==> src/rtl/call_manager_pkg.sv <==
// Shared encodings for the call-control engine: UI states, line states,
// outgoing command codes, application report codes and menu positions.
package call_manager_pkg;

  typedef enum logic [1:0] {
    UI_INIT    = 2'd0,
    UI_IDLE    = 2'd1,
    UI_DIALING = 2'd2,
    UI_CALL    = 2'd3
  } ui_st_e;

  typedef enum logic [2:0] {
    LN_FREE     = 3'd0,
    LN_OUTGOING = 3'd1,
    LN_RINGING  = 3'd2,
    LN_ACTIVE   = 3'd3,
    LN_HELD     = 3'd4,
    LN_ENDING   = 3'd5
  } line_st_e;

  // commands to the application layer
  localparam logic [2:0] CMD_DIAL   = 3'd1;
  localparam logic [2:0] CMD_ACCEPT = 3'd3;
  localparam logic [2:0] CMD_REJECT = 3'd4;
  localparam logic [2:0] CMD_HANGUP = 3'd5;
  localparam logic [2:0] CMD_HOLD   = 3'd7;

  // reports from the application layer
  localparam logic [2:0] INC_END       = 3'd0;
  localparam logic [2:0] INC_CONNECTED = 3'd2;
  localparam logic [2:0] INC_INCOMING  = 3'd6;

  // menu positions (meaning depends on the foreground line state)
  localparam logic [1:0] MENU_CALL = 2'd0;  // CALL / ACCEPT
  localparam logic [1:0] MENU_END  = 2'd1;  // END / REJECT
  localparam logic [1:0] MENU_HOLD = 2'd2;  // HOLD / SWAP

  // Step the three-entry menu forward (up) or backward (down), wrapping.
  function automatic logic [1:0] menu_step(input logic [1:0] m, input logic fwd);
    if (fwd) return (m == MENU_HOLD) ? MENU_CALL : m + 2'd1;
    return (m == MENU_CALL) ? MENU_HOLD : m - 2'd1;
  endfunction

endpackage

==> src/rtl/call_manager_dial_buffer.sv <==
// Dialled-number shift register with digit count and an inactivity timer.
// The timer restarts on every accepted digit; expiry clears the number.
module dial_buffer #(
  parameter int DIGITS       = 4,
  parameter int DIAL_TIMEOUT = 1000
)(
  input  logic                clk,
  input  logic                reset,
  input  logic                clear,     // start a fresh number
  input  logic                run,       // dialing in progress, timer counts
  input  logic                digit_en,  // valid BCD digit offered
  input  logic [3:0]          digit,
  output logic [4*DIGITS-1:0] phn_num,
  output logic                has_digit,
  output logic                expired
);

  localparam int CW = $clog2(DIGITS + 1);
  localparam int TW = $clog2(DIAL_TIMEOUT);

  logic [CW-1:0] cnt;
  logic [TW-1:0] timer;
  logic          accept;

  // digits beyond capacity are dropped without touching the timer
  assign accept    = digit_en && (cnt < CW'(DIGITS));
  assign expired   = run && !accept && (timer == TW'(DIAL_TIMEOUT - 1));
  assign has_digit = (cnt != '0);

  // number, count and timer; expiry behaves like a clear
  always_ff @(posedge clk) begin
    if (!reset) begin
      phn_num <= '0;
      cnt     <= '0;
      timer   <= '0;
    end else if (clear || expired) begin
      phn_num <= '0;
      cnt     <= '0;
      timer   <= '0;
    end else if (accept) begin
      phn_num <= (phn_num << 4) | (4*DIGITS)'(digit);
      cnt     <= cnt + CW'(1);
      timer   <= '0;
    end else if (run) begin
      timer   <= timer + TW'(1);
    end
  end

endmodule

==> src/rtl/call_manager.sv <==
// Multi-line call-control engine: UI state machine, per-line call state,
// foreground/free-line selection and a one-cycle registered command strobe.
module call_manager
  import call_manager_pkg::*;
#(
  parameter  int NUM_LINES    = 2,
  parameter  int DIGITS       = 4,
  parameter  int DIAL_TIMEOUT = 1000,
  localparam int LW           = (NUM_LINES > 1) ? $clog2(NUM_LINES) : 1
)(
  input  logic                   clk,
  input  logic                   reset,
  input  logic                   enter,
  input  logic                   up,
  input  logic                   down,
  input  logic                   digit_valid,
  input  logic [3:0]             digit,
  input  logic                   inc_valid,
  input  logic [2:0]             inc_command,
  input  logic [LW-1:0]          inc_line,
  output logic                   cmd_valid,
  output logic [2:0]             command,
  output logic [LW-1:0]          cmd_line,
  output logic [4*DIGITS-1:0]    phn_num,
  output logic [1:0]             ui_state,
  output logic [LW-1:0]          fg_line,
  output logic [1:0]             menu_item,
  output logic [3*NUM_LINES-1:0] line_state
);

  ui_st_e                     ui_q, ui_d, ui_nxt;
  logic [LW-1:0]              fg_q, fg_d;
  logic [1:0]                 menu_q, menu_d;
  logic [NUM_LINES-1:0][2:0]  line_q, line_d;

  logic                       iss;
  logic [2:0]                 iss_cmd;
  logic [LW-1:0]              iss_line;

  logic                       dial_clear, dial_run, digit_en, dial_fire;
  logic                       has_digit, dial_expired;

  logic                       inc_ok;
  logic [2:0]                 fg_st;
  logic                       free_any, park_any, busy_any;
  logic [LW-1:0]              free_idx, park_idx, busy_idx;

  assign inc_ok     = {1'b0, inc_line} < (LW+1)'(NUM_LINES);
  assign fg_st      = line_q[fg_q];
  assign ui_state   = ui_q;
  assign fg_line    = fg_q;
  assign menu_item  = menu_q;
  assign line_state = line_q;

  // lowest FREE line for a new dial, lowest waiting/held line for a swap
  always_comb begin
    free_any = 1'b0;
    free_idx = '0;
    park_any = 1'b0;
    park_idx = '0;
    for (int i = NUM_LINES-1; i >= 0; i--) begin
      if (line_q[i] == LN_FREE) begin
        free_any = 1'b1;
        free_idx = LW'(i);
      end
      if ((LW'(i) != fg_q) && (line_q[i] == LN_RINGING || line_q[i] == LN_HELD)) begin
        park_any = 1'b1;
        park_idx = LW'(i);
      end
    end
  end

  // next UI/line state and command; reports take the whole cycle
  always_comb begin
    ui_d       = ui_q;
    fg_d       = fg_q;
    menu_d     = menu_q;
    line_d     = line_q;
    iss        = 1'b0;
    iss_cmd    = command;
    iss_line   = cmd_line;
    dial_clear = 1'b0;
    digit_en   = 1'b0;
    dial_fire  = 1'b0;
    busy_any   = 1'b0;
    busy_idx   = '0;

    if (inc_valid) begin
      if (inc_ok) begin
        case (inc_command)
          INC_INCOMING: begin
            if (line_q[inc_line] == LN_FREE) begin
              line_d[inc_line] = LN_RINGING;
              // only an idle UI jumps to the new call; otherwise it waits
              if (ui_q == UI_IDLE) begin
                fg_d   = inc_line;
                ui_d   = UI_CALL;
                menu_d = MENU_CALL;
              end
            end
          end
          INC_CONNECTED: begin
            // a held line asked to resume also comes back on CONNECTED
            if (line_q[inc_line] inside {LN_OUTGOING, LN_RINGING, LN_HELD})
              line_d[inc_line] = LN_ACTIVE;
          end
          INC_END:  line_d[inc_line] = LN_FREE;
          default: ;
        endcase
      end
    end else begin
      case (ui_q)
        UI_INIT: begin
          if (enter) ui_d = UI_IDLE;
        end
        UI_IDLE: begin
          if (enter) begin
            if (menu_q == MENU_CALL) begin
              ui_d       = UI_DIALING;
              dial_clear = 1'b1;
            end
          end else if (up) begin
            menu_d = menu_step(menu_q, 1'b1);
          end else if (down) begin
            menu_d = menu_step(menu_q, 1'b0);
          end
        end
        UI_DIALING: begin
          if (enter) begin
            if (has_digit && free_any) begin
              dial_fire        = 1'b1;
              line_d[free_idx] = LN_OUTGOING;
              fg_d             = free_idx;
              ui_d             = UI_CALL;
              menu_d           = MENU_CALL;
              iss              = 1'b1;
              iss_cmd          = CMD_DIAL;
              iss_line         = free_idx;
            end
          end else if (digit_valid && (digit <= 4'd9)) begin
            digit_en = 1'b1;
          end
        end
        UI_CALL: begin
          if (enter) begin
            case (menu_q)
              MENU_CALL: begin
                if (fg_st == LN_RINGING) begin
                  iss = 1'b1; iss_cmd = CMD_ACCEPT; iss_line = fg_q;
                end
              end
              MENU_END: begin
                if (fg_st == LN_RINGING) begin
                  iss = 1'b1; iss_cmd = CMD_REJECT; iss_line = fg_q;
                  line_d[fg_q] = LN_ENDING;
                end else if (fg_st == LN_ACTIVE || fg_st == LN_OUTGOING) begin
                  iss = 1'b1; iss_cmd = CMD_HANGUP; iss_line = fg_q;
                  line_d[fg_q] = LN_ENDING;
                end
              end
              MENU_HOLD: begin
                if (fg_st == LN_ACTIVE) begin
                  iss = 1'b1; iss_cmd = CMD_HOLD; iss_line = fg_q;
                  line_d[fg_q] = LN_HELD;
                  if (park_any) fg_d = park_idx;
                end else if (fg_st == LN_HELD) begin
                  // resume request; line stays HELD until CONNECTED
                  iss = 1'b1; iss_cmd = CMD_HOLD; iss_line = fg_q;
                end
              end
              default: ;
            endcase
          end else if (up) begin
            menu_d = menu_step(menu_q, 1'b1);
          end else if (down) begin
            menu_d = menu_step(menu_q, 1'b0);
          end
        end
        default: ;
      endcase
    end

    // in CALL: drop back to IDLE once every line is free, else keep fg on a live line
    if (ui_d == UI_CALL) begin
      for (int i = NUM_LINES-1; i >= 0; i--) begin
        if (line_d[i] != LN_FREE) begin
          busy_any = 1'b1;
          busy_idx = LW'(i);
        end
      end
      if (!busy_any) begin
        ui_d   = UI_IDLE;
        menu_d = MENU_CALL;
      end else if (line_d[fg_d] == LN_FREE) begin
        fg_d = busy_idx;
      end
    end
  end

  // timer stops on the cycle a number is dialled so it cannot race the dial
  assign dial_run = (ui_q == UI_DIALING) && !dial_fire;
  assign ui_nxt   = dial_expired ? UI_IDLE : ui_d;

  dial_buffer #(
    .DIGITS       (DIGITS),
    .DIAL_TIMEOUT (DIAL_TIMEOUT)
  ) u_dial (
    .clk       (clk),
    .reset     (reset),
    .clear     (dial_clear),
    .run       (dial_run),
    .digit_en  (digit_en),
    .digit     (digit),
    .phn_num   (phn_num),
    .has_digit (has_digit),
    .expired   (dial_expired)
  );

  // state and command registers; command/cmd_line hold their last value
  always_ff @(posedge clk) begin
    if (!reset) begin
      ui_q      <= UI_INIT;
      fg_q      <= '0;
      menu_q    <= MENU_CALL;
      line_q    <= '0;
      cmd_valid <= 1'b0;
      command   <= 3'd0;
      cmd_line  <= '0;
    end else begin
      ui_q      <= ui_nxt;
      fg_q      <= fg_d;
      menu_q    <= menu_d;
      line_q    <= line_d;
      cmd_valid <= iss;
      command   <= iss_cmd;
      cmd_line  <= iss_line;
    end
  end

endmodule

==> config.mk <==
export PLATFORM = ihp-sg13g2
export DESIGN_NAME = call_manager
export DESIGN_NICKNAME = d
export VERILOG_FILES = /design/src/rtl/call_manager_pkg.sv /design/src/rtl/call_manager_dial_buffer.sv /design/src/rtl/call_manager.sv
export SDC_FILE = /design/constraint.sdc
export NUM_CORES = 1
export LEC_CHECK = 0
export ABC_AREA = 1
export BUFFER_PORTS_ARGS = -buffer_cell sg13g2_buf_4
export CORE_ASPECT_RATIO = 0.5
export CORE_MARGIN = 18
export CORE_UTILIZATION = 50
export DETAILED_ROUTE_END_ITERATION = 8
export PLACE_DENSITY = 0.81
export SLEW_MARGIN = 30
export SYNTH_ARGS = -nofsm -noshare
export SYNTH_HDL_FRONTEND = slang
export SYNTH_SLANG_ARGS = --single-unit
==> constraint.sdc <==
create_clock -name clk -period 1.53 [get_ports clk]
set_input_delay 0.153 -clock clk [delete_from_list [all_inputs] [get_ports clk]]
set_output_delay 0.153 -clock clk [all_outputs]
set_load 0.05 [all_outputs]
==> results.toml <==
[worst_setup_path]
worst_setup_path_start_kind = "flop"
cp_max_fo = 7
cp.arrival_ps = 1550
required_ps = 1570
worstSetupEndpointType = "flop"
crit_type = "flop to flop"

[power]
p_int_w = 0.002136
p_seq_share_pct = 62.3
ir_worst_vdd_v = 0.007262
p_clk_share_pct = 28.5
p_switching_w = 0.0004618
swShare_pct = 17.78
p_leak_nw = 214.4
power_frac_comb_pct = 9.3
p_per_area_nw_per_um2 = 373.2

[routing]
drc = 0
drt_iter0_markers = 191
ant_nets = 0
drt_wl_total_mm = 11.33
avgViaCountPerCell = 5.482
wl_per_cell_um = 20.02
vias = 3103
drt_pass1_iterations = 4

[clock_tree]
cts_tree = "done"
max-clock-path-buffers = 2
h-tree-depth = 3
clk_pin_slew_ps = 30
clkLatencyLatePin_ps = 170
cts.sinks = 45
cts_buffers = 9
root_buffer = "buf_8"
ctsHoldBuffers = 0

[timing]
timing.final.ws_setup_ps = 24.52
maxSlewViolCount = 0
slew_headroom_pct = 92.35
rsz0062_at_grt = "true"
setup_viol = 0
final-hold-violation-count = 0
hold-worst-slack_ps = 161.4
max_freq_mhz = 664.2
fin_crit_ps = 1505
drv_fanout = 0
finalCritPeriodShare_pct = 98.40
fin_setup_tns_ps = 0
worstMarginPinSlew_ps = 191.7
skew_ps = 3.632

[synthesis]
synthTopCellsByArea = "dfrbpq_1, nand2_1, nor2_1"
yosys.area.top_type = "dfrbpq_1"
seq_area_frac_synth_pct = 41.78
yosys_warnings = 1
synth_ff_type = "dfrbpq_1"
avgSynthCellArea_um2 = 12.65
ys_types = 31
synthCells = 417
synth_area_um2 = 5276
synth.top_cell.area_share_pct = 41.78
ys_ff_latch = 45

[global_route]
grt_remaining_overflow = 0
grt_pass1_wl_mm = 17.79
grt_pass1_vias = 2985
grt_max_degree = 9
antenna_found_initial = 0
grt_usage_pct = 7.518

[floorplan]
die_area_um2 = 19690
well_tap_count = 0
coreArea_um2 = 9863
pin_count = 47
initial_core_util_pct = 53.50
die_y_um = 108.6
fp.dieW_um = 181.3
rows = 18

[place]
numPortBuffers = 46
place_congestion = 0.4773
hpwl_mm = 8.619
post-place-ws_ps = 16.98

[final_layout]
synthToLayoutAreaGrowth_pct = 31.95
n_antenna_cell = 0
fillers = 518
fin_nets = 580
drive_above_1_share_pct = 23.14
fin_util_pct = 70.59

[flow_run]
drv_cap = 0

[hold_path]
hold_path.class = "input pin to flop"

[run_status]
status = "completed"
==> per-stage QoR <==
stage / instance area, µm² / cells / power, W
after detailed placement: 6383 / 528 / 0.001837
final: 6962 / 566 / 0.002598
after floorplan: 5596 / 461 / 0.001764
after global placement: 6383 / 528 / 0.001834
after global routing: 6962 / 566 / 0.002680
after CTS: 6619 / 541 / 0.002581
==> cell usage in the layout (no fill, tap or decap), drive strengths merged <==
cell type / synthesis / routed
a21oi: 37 / 37
a221oi: 1 / 1
a22oi: 5 / 5
and2: 2 / 2
and3: 2 / 2
buf: 9 / 111
dfrbpq: 45 / 45
inv: 45 / 48
nand2: 127 / 127
nand2b: 4 / 4
nand3: 19 / 19
nand3b: 1 / 1
nand4: 7 / 7
nor2: 55 / 55
nor2b: 10 / 10
nor3: 25 / 25
nor4: 2 / 2
o21ai: 15 / 15
tiehi: 1 / 45
xnor2: 4 / 4
xor2: 1 / 1
==> cell families after synthesis <==
logic type	count (synthesis)	synth area share [%]
buffers and inverters	54	7.015
AOI/OAI and AO/OA	58	10.24
DFF	45	41.78
other	1	0.1376
and+or+nand+nor	254	39.44
xor gates and xnor gates	5	1.376
==> layout make-up <==
type / count / area, µm² / share of cell area, %
clock buffers: 9 / 212.3 / 3.049
flip-flops and latches: 45 / 2219 / 31.87
clock inverters: 3 / 16.33 / 0.2346
multi-input cells: 317 / 2811 / 40.37
inverters: 45 / 272.2 / 3.909
tie cells: 45 / 326.6 / 4.691
repair buffers: 102 / 1105 / 15.87
==> repair_timing <==
| action | CTS | global route |
|---|---|---|
| resized for setup | 0 | 48 |
| hold endpoints to repair | 0 | 0 |
| pin swaps | 1 | 19 |
| setup endpoints to repair | 4 | 30 |
| setup buffers | 1 | 25 |
==> sequential cells by signal, indices dropped and copies added (netlist names) <==
| register | flops |
|---|---|
| ui_state | 2 |
| u_dial.phn_num | 16 |
| fg_line | 1 |
| u_dial.cnt | 3 |
| line_state | 6 |
| cmd_valid | 1 |
| command | 3 |
| menu_item | 2 |
| u_dial.timer | 10 |
| cmd_line | 1 |
==> power groups by stage <==
stage	registers [W]	clock network, W	logic [W]
global route	0.00162	0.000797	0.000266
CTS	0.00161	0.000757	0.000210
global placement	0.00163	0	0.000206
detailed placement	0.00163	0	0.000208
finish	0.00162	0.000739	0.000241
floorplan	0.00165	0	0.000118
==> critical path, stage by stage (launching register included) <==
cell and delay, ps:
dfrbpq_2 210, buf_2 100, nand2_2 40, inv_1 60, nor2_2 170, nand2_2 100
buf_1 100, a21oi_1 120, a21oi_1 70, o21ai_1 130, nand2b_2 90, inv_4 50
nand3_1 70, a21oi_1 80
==> cells in the mapped netlist, types with 2 or more instances <==
| library cell | instances |
|---|---|
| nand2_1 | 121 |
| nor2_1 | 49 |
| dfrbpq_1 | 45 |
| inv_1 | 38 |
| a21oi_1 | 37 |
| nor3_1 | 21 |
| nand3_1 | 19 |
| o21ai_1 | 15 |
| nor2b_1 | 10 |
| nand4_1 | 7 |
| inv_2 | 6 |
| nand2_2 | 6 |
| nor2_2 | 6 |
| a22oi_1 | 5 |
| buf_1 | 4 |
| nor3_2 | 4 |
| xnor2_1 | 4 |
| nand2b_1 | 3 |
| and3_1 | 2 |
| buf_2 | 2 |
| buf_8 | 2 |
| nor4_1 | 2 |
==> worst paths after layout <==
check | start | endpoint | slack [ps] | depth (start not counted)
max | fg_line | command[1] | 20 | 13
min | digit[3] | u_dial.phn_num[3] | 160 | 3
max reg2reg | fg_line | command[1] | 20 | 13
min reg2reg | u_dial.timer[4] | u_dial.timer[4] | 300 | 2
==> per-layer routing <==
metal | routed length, µm | part of all wire [%] | global-route usage [%]
Metal2 | 5892 | 52 | 18.49
Metal3 | 4953 | 44 | 12.32
Metal4 | 465 | 4.1 | 0
Metal5 | 22 | 0.19 | 0
Note: power is estimated with default switching activity, not from simulation.
